[src/rtl/countdown_pkg.sv]
// Shared definitions for the loadable countdown timer: state encoding and default width.
package countdown_pkg;

    localparam int DEFAULT_WIDTH = 6;

    typedef enum logic {
        ST_IDLE = 1'b0,
        ST_RUN  = 1'b1
    } state_t;

endpackage

[src/rtl/countdown_timer.sv]
// Loadable down-counter with valid/ready load, pause, abort and a one-cycle expiry strobe.
// Optional macro COUNTDOWN_AUTORELOAD_EN adds a `reload` input that restarts from the last load.
module countdown_timer
    import countdown_pkg::*;
#(
    parameter int WIDTH = DEFAULT_WIDTH
) (
    input  logic             clk,
    input  logic             rst,
    input  logic             load_valid,
    output logic             load_ready,
    input  logic [WIDTH-1:0] load_value,
    input  logic             pause,
    input  logic             abort,
`ifdef COUNTDOWN_AUTORELOAD_EN
    input  logic             reload,
`endif
    output logic [WIDTH-1:0] count,
    output logic             busy,
    output logic             expire
);

    state_t           state_reg;
    logic [WIDTH-1:0] count_reg;
    logic             busy_reg;
    logic             expire_reg;
    logic             handshake;
    logic             terminal;

`ifdef COUNTDOWN_AUTORELOAD_EN
    logic [WIDTH-1:0] reload_reg;
`endif

    assign load_ready = (state_reg == ST_IDLE);
    assign handshake  = load_valid & load_ready;
    // Treating anything <= 1 as terminal keeps the decrement from ever wrapping below zero.
    assign terminal   = (count_reg <= WIDTH'(1));

    always_ff @(posedge clk) begin
        if (rst) begin
            state_reg  <= ST_IDLE;
            count_reg  <= '0;
            busy_reg   <= 1'b0;
            expire_reg <= 1'b0;
`ifdef COUNTDOWN_AUTORELOAD_EN
            reload_reg <= '0;
`endif
        end else begin
            expire_reg <= 1'b0;
            case (state_reg)
                ST_IDLE: begin
                    if (handshake) begin
`ifdef COUNTDOWN_AUTORELOAD_EN
                        reload_reg <= load_value;
`endif
                        if (load_value != '0) begin
                            count_reg <= load_value;
                            busy_reg  <= 1'b1;
                            state_reg <= ST_RUN;
                        end else begin
                            // Zero-length timeout: expire immediately without leaving IDLE.
                            expire_reg <= 1'b1;
                        end
                    end
                end
                ST_RUN: begin
                    if (abort) begin
                        count_reg <= '0;
                        busy_reg  <= 1'b0;
                        state_reg <= ST_IDLE;
                    end else if (!pause) begin
                        if (terminal) begin
                            expire_reg <= 1'b1;
`ifdef COUNTDOWN_AUTORELOAD_EN
                            if (reload) begin
                                count_reg <= reload_reg;
                            end else begin
                                count_reg <= '0;
                                busy_reg  <= 1'b0;
                                state_reg <= ST_IDLE;
                            end
`else
                            count_reg <= '0;
                            busy_reg  <= 1'b0;
                            state_reg <= ST_IDLE;
`endif
                        end else begin
                            count_reg <= count_reg - WIDTH'(1);
                        end
                    end
                end
                default: begin
                    state_reg <= ST_IDLE;
                    count_reg <= '0;
                    busy_reg  <= 1'b0;
                end
            endcase
        end
    end

    assign count  = count_reg;
    assign busy   = busy_reg;
    assign expire = expire_reg;

endmodule

[config.mk]
export PLATFORM = asap7
export DESIGN_NAME = countdown_timer
export DESIGN_NICKNAME = d
export VERILOG_FILES = /design/src/rtl/countdown_pkg.sv /design/src/rtl/countdown_timer.sv
export SDC_FILE = /design/constraint.sdc
export NUM_CORES = 1
export LEC_CHECK = 0
export BUFFER_PORTS_ARGS = -buffer_cell BUFx2_ASAP7_75t_R
export CAP_MARGIN = 20
export CORE_UTILIZATION = 45
export CORNER = BC
export CTS_BUF_LIST = BUFx8_ASAP7_75t_R BUFx16f_ASAP7_75t_R
export DETAILED_ROUTE_END_ITERATION = 6
export PLACE_DENSITY_LB_ADDON = 0.15
export SLEW_MARGIN = 25
export SYNTH_ARGS = -nofsm -noshare
export SYNTH_HDL_FRONTEND = slang
export SYNTH_SLANG_ARGS = --single-unit
export TNS_END_PERCENT = 5
[constraint.sdc]
# times in ps, capacitances in fF
create_clock -name clk -period 235 [get_ports clk]
set_clock_uncertainty 20 [all_clocks]
set_input_delay 47 -clock clk [delete_from_list [all_inputs] [get_ports clk]]
set_output_delay 47 -clock clk [all_outputs]
set_load 5 [all_outputs]
==> summary.txt, run 1 <==
Status
  – Status: completed

Setup path
  – Reg-to-reg endpoint: count[1]$_SDFFE_PP0P_
  – Worst-path fanout max: 7
  – Data arrival, critical path: about 120 ps
  – Crit path required time: 168 ps
  – Worst setup EP type: output port
  – CP Class: flip-flop to output port
  – Crit-path max cell delay: 51 ps
  – R2R Setup Slk: a little under 50 ps
  – R2R cell count: 4
  – Cells along the critical path: INVx1 -> BUFx2
  – Crit path max-delay cell type: DFFHQNx1
  – CP delay by family, top: flip-flops
  – Crit path launch type: flip-flop
  – Buf/Inv on CP: 2
  – Crit Reg-Reg Startpoint: count[1]$_SDFFE_PP0P_

Timing
  – Setup TNS: 0 ps
  – RSZ-0062 raised after global routing: false
  – Least-Margin Pin Slew: 47.92 ps
  – Headroom to the max-slew limit: 85.02%
  – Slew Viols, Final: 0
  – Fmax: around 5.2 GHz
  – Setup-failing EPs final: 0
  – Final Cycle Share: between 80% and 90%
  – Setup slack after layout: between 40 and 50 ps
  – Final hold vios: 0
  – Post-route minimum period: between 150 and 200 ps

Yosys
  – Cells after Synth: slightly below 80
  – Syn Area/Cell: between 0.1 and 0.15 um^2
  – Synth Cell Area: around 9.5 um^2
  – Top cells by area, synth: DFFHQNx1 (28%), AOI221x1 (13%), NAND2x1 (7.3%)
  – Post-synth cell types: 24
  – Sequential share of the synthesized area: 27.52%
  – Syn nets: a little under 90
  – Largest area contributor in the netlist: DFFHQNx1
  – Register bit total from synthesis: 9
  – Synth top area share: around 28%
  – Yosys warnings: 1

Detailed routing
  – Drt drc: 0
  – Final WL: around 190 um
  – Pre-Repair DR Iteration Count: 2
  – Vias/cell: between 6 and 7
  – Routed Antenna Nets: 0
  – WL/cell: around 1.4 um
  – Starting DRC count in detailed routing: 31
  – Vias: ~790

Worst hold path
  – Hold path endpoint: count[5]$_SDFFE_PP0P_
  – Hold Path Cell Cnt: 3
  – HP Class: input port to flip-flop
  – Hold_sp: load_value[5]

CTS
  – CTS root buf: BUFx8
  – Post-CTS Resized: 0
  – Clock H-tree levels: 1
  – CTS Hold Bufs: 0
  – Reg clk slew, reported paths: 8 ps
  – CTS tree: built
  – CTS Buf Count: 3
  – Skew-Pair Late Insertion Delay: about 32 ps
  – CTS max path bufs: 2
  – CTS sink count: 9
  – Setup bufs post-CTS: 0

Power and ir drop
  – Tot Pwr: 218.6 uW
  – Internal Dissipation: between 150 and 200 uW
  – Worst vdd ir: between 5 and 6 mV
  – Gate power share: between 20% and 30%
  – Psw: around 66 uW
  – Switching Fraction: a little under a third
  – Clock network power share: a little under two fifths
  – Leakage Power: around 0.0066 uW
  – PwrDens: approximately 18000 nW/um^2
  – Flop pwr share: roughly a third

Global route
  – M2 capacity usage during global routing: a little under an eighth
  – Tot GR Track Use: roughly 5.7%
  – Largest net degree at the start of global routing: 13
  – Vias in the first global route: 742
  – Gr busiest metal: M2
  – First-pass GRT wire length: slightly above 300 um
  – M3 Resource Use GR: between 10% and 20%
  – M4 usage: 2.843%
  – Grt total ovfl: 0

Placement
  – Worst slack at placement: approximately 39 ps
  – Dpl hpwl: between 150 and 200 um
  – # port buffers: 19
  – Gpl congestion: approximately 0.49

Flow run
  – Max Cap Viol: 0

Floorplan
  – Num ports: 20
  – Die Ht: 6.603 um
  – CORE AREA: approximately 20 um^2
  – Full die area: 43.60 um^2
  – Die width: ~6.6 um
  – Initial Util: between 40 and 50%
  – Row Count: 16

Layout
  – Layout net count: 112
  – Largest register FFs: 6
  – Most frequent cells in the layout: BUFx2 (19), INVx1 (16), DFFHQNx1 (9), NAND2x1 (8), AOI221x1 (6)
  – Diode count: 0
  – Layout area overhead: 30.59%
  – Commonest non-fill, non-tap cell in the layout: BUFx2
  – Ratio of cells with drive above 1 in the final layout: a little under two fifths
through the flow:
step           std cells  hold slack (ps)  util, %  cell area, um^2
2_1_floorplan         77            20.70        -            9.535
3_3_place_gp         128            22.46    60.64            11.88
3_5_place_dp         128            22.87    60.64            11.88
4_1_cts              132            14.23    63.54            12.45
5_1_grt              132            15.32    63.54            12.45
6_report             132            14.62    63.54            12.45
metal layers:
metal  wire length (um)  vias up
M5                    8        0
M7                    0        -
M6                    0        0
M2                   74      412
M4                   21       10
M3                   81       43
M1                    -      328
synthesized netlist by cell type, drive strengths merged:
| master | number |
|---|---|
| OA211 | 5 |
| AO21 | 2 |
| XNOR2 | 1 |
| BUF | 2 |
| NAND2 | 8 |
| AOI21 | 2 |
| AO32 | 1 |
| AOI221 | 6 |
| OR3 | 3 |
| NOR2 | 3 |
| NAND3 | 1 |
| OA21 | 2 |
| INV | 15 |
| AND5 | 2 |
| OAI21 | 1 |
| OR4 | 5 |
| OAI22 | 1 |
| AO221 | 2 |
| OR2 | 3 |
| AND3 | 3 |
| DFFHQN | 9 |
power groups by stage:
stage                     logic [uW]  clock network [uW]  registers [uW]
after floorplan                 48.5                   0            74.4
after global placement          64.1                   0            74.5
after detailed placement        64.1                   0            74.6
after CTS                       64.3                81.8            73.3
after global routing            66.8                84.2            73.7
final                           64.2                81.2            73.3
cell families (layout without fill, tap and decap cells):
group,after synthesis,count (layout),synth area share (%)
AND/OR/NAND/NOR,28,28,29.82
AO/OA/AOI/OAI,22,22,32.57
buffers and inverters,17,40,8.410
flip-flops,9,9,27.52
XOR/XNOR,1,1,1.682
tightest hold or removal path: stages:
cell and delay [ps]:
BUFx2 11, NAND2x1 7, AOI221x1 11
cell type report:
cell class	instances	area [um^2]
Clock buffer	3	0.5249
Clock inverter	1	0.04374
Fill cell	122	7.144
Inverter	15	0.6561
Multi-Input combinational cell	51	6.109
Sequential cell	9	2.624
Tap cell	32	0.9331
Timing Repair Buffer	21	1.560
worst max-delay path by stage:
stage	startpoint	endpoint	cells after the start
2_1_floorplan	state_reg$_SDFF_PP0_	count[1]$_SDFFE_PP0P_	4
3_3_place_gp	load_value[0]	count[1]$_SDFFE_PP0P_	5
3_5_place_dp	load_value[0]	count[1]$_SDFFE_PP0P_	5
4_1_cts	count[1]$_SDFFE_PP0P_	count[1]	2
5_1_grt	count[0]$_SDFFE_PP0P_	count[0]	2
6_report	count[0]$_SDFFE_PP0P_	count[0]	2
(Power assumes the default switching activity.)
==> run 2: changes to the inputs <==
ABC_AREA = 1   (was default)
clock period = 170 ps   (was 235 ps; I/O delays follow)
==> summary.txt, run 2 <==
Floorplan
  – Row Count: 17 (was 16)
  – CORE AREA: 21.81 um^2 (was 19.60 um^2)
  – Initial Util: 47.19% (was 48.66%)
  – Die Ht: 6.782 um (was 6.603 um)
  – Die width: 6.782 um (was 6.603 um)
  – Full die area: 46.00 um^2 (was 43.60 um^2)
  – Num ports: 20 (unchanged)

Timing
  – Post-route minimum period: 168.8 ps
  – Final Cycle Share: between 90 and 100%
  – Headroom to the max-slew limit: 82.56% (was 85.02%)
  – Fmax: between 5 and 6 GHz
  – Setup slack after layout: 1.173 ps (was 44.51 ps)
  – RSZ-0062 raised after global routing: true (was false)
  – Final hold vios: 0 (unchanged)
  – Setup-failing EPs final: 0 (unchanged)
  – Hold Worst Slack: 1.417 ps (was 14.62 ps)
  – Least-Margin Pin Slew: 55.80 ps (was 47.92 ps)
  – Slew Viols, Final: 0 (unchanged)

Yosys
  – Post-synth cell types: 16 (was 24)
  – Register bit total from synthesis: 9 (unchanged)
  – Most used DFF post-synth: DFFHQNx1 (unchanged)
  – Synth Cell Area: 10.29 um^2 (was 9.535 um^2)
  – FFs w/ async S/R, synth: 0% (unchanged)
  – Count leader, synth: OAI21x1 (was INVx1)
  – Top cells by area, synth: DFFHQNx1 (25%), OAI21x1 (18%), NAND2x1 (13%) (was DFFHQNx1 (28%), AOI221x1 (13%), NAND2x1 (7.3%))
  – Sequential share of the synthesized area: 25.50% (was 27.52%)
  – Yosys warnings: 1 (unchanged)
  – Syn nets: 99 (was 88)
  – Synth top area share: 25.50% (was 27.52%)
  – Commonest cells post-synth: OAI21x1 (16), NAND2x1 (15), INVx1 (13) (was INVx1 (15), DFFHQNx1 (9), NAND2x1 (8))
  – Cells after Synth: 88 (was 77)
  – Syn Area/Cell: 0.1170 um^2 (was 0.1238 um^2)
  – Largest area contributor in the netlist: DFFHQNx1 (unchanged)

Setup path
  – Crit-path max cell delay: 40 ps (was 51 ps)
  – Crit path launch type: flip-flop (unchanged)
  – Buf/Inv on CP: 3 (was 2)
  – Worst setup EP type: output port (unchanged)
  – Critical path origin: count[0]$_SDFFE_PP0P_ (unchanged)
  – CP Class: flip-flop to output port (unchanged)
  – Cells along the critical path: BUFx3 -> INVx3 -> BUFx6f (was INVx1 -> BUFx2)
  – Worst-path fanout max: 3 (was 7)
  – CP endpoint: count[0] (unchanged)
  – Reg-to-reg endpoint: busy$_SDFFE_PP0P_ (was count[1]$_SDFFE_PP0P_)
  – R2R cell count: 6 (was 4)
  – Crit path max-delay cell type: DFFHQNx1 (unchanged)
  – R2R Setup Slk: 2 ps (was 49 ps)
  – Crit Reg-Reg Startpoint: count[1]$_SDFFE_PP0P_ (unchanged)
  – CP delay by family, top: buffers and inverters (was flip-flops)
  – Crit path depth: 3 (was 2)
  – Data arrival, critical path: 115 ps (was 123 ps)
  – Crit path required time: 116 ps (was 168 ps)

Detailed routing
  – Final WL: 202 um (was 185 um)
  – Drt drc: 0 (unchanged)
  – Routed Antenna Nets: 0 (unchanged)
  – Pre-Repair DR Iteration Count: 2 (unchanged)
  – WL/cell: 1.278 um (was 1.402 um)
  – M4 Wirelength: 21 um (unchanged)
  – Vias: 831 (was 793)
  – M3 WL: 96 um (was 81 um)
  – Vias/cell: 5.259 (was 6.008)
  – Routed M2 length: 73 um (was 74 um)
  – Starting DRC count in detailed routing: 3 (was 31)

Placement
  – # port buffers: 19 (unchanged)
  – Dpl hpwl: 168.3 um (was 151.9 um)
  – Gpl congestion: 0.4897 (was 0.4853)
  – Worst slack at placement: 1.623 ps (was 38.70 ps)
  – Dpl cells: 150 (was 128)
  – Placed Area: 13.43 um^2 (was 11.88 um^2)

Layout
  – Diode count: 0 (unchanged)
  – Largest register FFs: 6 (unchanged)
  – Commonest non-fill, non-tap cell in the layout: BUFx3 (was BUFx2)
  – Most frequent cells in the layout: BUFx3 (18), OAI21x1 (16), NAND2x1 (15), BUFx2 (15), NOR2x1 (10) (was BUFx2 (19), INVx1 (16), DFFHQNx1 (9), NAND2x1 (8), AOI221x1 (6))
  – Non-filler instance count after layout: 158 (was 132)
  – Layout area overhead: 41.37% (was 30.59%)
  – Layout net count: 136 (was 112)
  – Final design area excluding fillers: 14.55 um^2 (was 12.45 um^2)
  – Ratio of cells with drive above 1 in the final layout: 43.55% (was 38.00%)

Flow run
  – Max Cap Viol: 0 (unchanged)

Global route
  – Largest net degree at the start of global routing: 8 (was 13)
  – Tot GR Track Use: 6.399% (was 5.678%)
  – First-pass GRT wire length: 348 um (was 310 um)
  – Vias in the first global route: 860 (was 742)
  – Grt total ovfl: 0 (unchanged)

CTS
  – Reg clk slew, reported paths: 9 ps (was 8 ps)
  – CTS max path bufs: 2 (unchanged)
  – Skew-Pair Late Insertion Delay: 32 ps (about the same)
  – CTS tree: built (unchanged)
  – CTS root buf: BUFx8 (unchanged)
  – CTS sink count: 9 (unchanged)
  – CTS Buf Count: 3 (unchanged)
  – Clock H-tree levels: 1 (unchanged)

Power and ir drop
  – Worst vdd ir: 10.39 mV (was 5.363 mV)
  – Leakage Power: 0.009303 uW (was 0.006602 uW)
  – PwrDens: 23930 nW/um^2 (was 17560 nW/um^2)

Worst hold path
  – Hold_sp: pause (was load_value[5])
  – HP Class: input port to flip-flop (unchanged)

Status
  – Status: completed (unchanged)
-- run 2: changes by cell type in the layout (fill, tap and decap cells not counted), sizes merged, moves of 5 or more --
cell	before	now
AOI21	2	9
AOI221	6	0
BUF	24	37
NAND2	8	15
NOR2	3	10
OA211	5	0
OAI21	1	16
-- run 2: worst min-delay path by stage --
stage / to / slack, ps / cells after the start
6_report: expire$_SDFF_PP0_ / 1 / 3
5_1_grt: expire$_SDFF_PP0_ / 2 / 3
4_1_cts: expire$_SDFF_PP0_ / 2 / 3
3_5_place_dp: busy$_SDFFE_PP0P_ / 24 / 3
3_3_place_gp: busy$_SDFFE_PP0P_ / 23 / 3
2_1_floorplan: expire$_SDFF_PP0_ / 21 / 2
-- run 2: cell families (layout without fill, tap and decap cells) --
kind of cell | after synthesis | count (layout) | synth area share [%]
flip-flops | 9 | 9 | 25.50
XOR/XNOR | 4 | 4 | 6.232
buffers and inverters | 16 | 52 | 8.215
AND/OR/NAND/NOR | 33 | 33 | 30.74
AO/OA/AOI/OAI | 26 | 26 | 29.32
-- run 2: through the flow --
| stage | setup TNS, ps | total power [uW] | util [%] |
|---|---|---|---|
| 2_1_floorplan | -56.32 | 196.6 | - |
| 3_3_place_gp | 0 | 226.6 | 61.56 |
| 3_5_place_dp | 0 | 227.5 | 61.56 |
| 4_1_cts | -0.9708 | 348.2 | 66.38 |
| 5_1_grt | -4.922 | 357.7 | 66.71 |
| 6_report | 0 | 348.1 | 66.71 |
-- run 2: worst register-to-register path: stages, from the launching register on --
cell	delay [ps]
DFFHQNx1	40
BUFx3	19
NAND3x1	16
OAI21x1	25
NAND2x1	20
OAI21x1	10
AOI21x1	9
-- run 2: power by group --
part | switching, uW | internal [uW] | leakage (uW) | total [uW]
registers | 4.92 | 90.9 | 0.00150 | 95.9
logic | 76.9 | 61.7 | 0.00733 | 139
clock network | 32.8 | 80.9 | 0.000473 | 114
-- run 2: repair_timing --
| action | CTS | global route |
|---|---|---|
| resized for setup | 8 | 5 |
| hold endpoints to repair | 6 | 0 |
| setup endpoints to repair | 5 | 11 |
| hold buffers | 1 | 0 |
| setup buffers | 3 | 0 |
-- run 2: cell type report --
type,instances,area (um^2)
tap,34,0.9914
clock inverter,1,0.04374
fill,139,7.261
multi-input combinational,63,6.823
timing repair buffer,34,2.814
inverter,14,0.7144
sequential,9,2.639
clock buffer,3,0.5249
-- run 2: layer usage --
layer | GRT usage, % | vias to the layer above | part of all wire, %
M5 | 3.251 | 0 | 5.0
M7 | 0 | - | 0
M1 | - | 349 | -
M2 | 12.19 | 432 | 36
M6 | 0 | 0 | 0
M4 | 3.080 | 11 | 10
M3 | 12.82 | 39 | 48
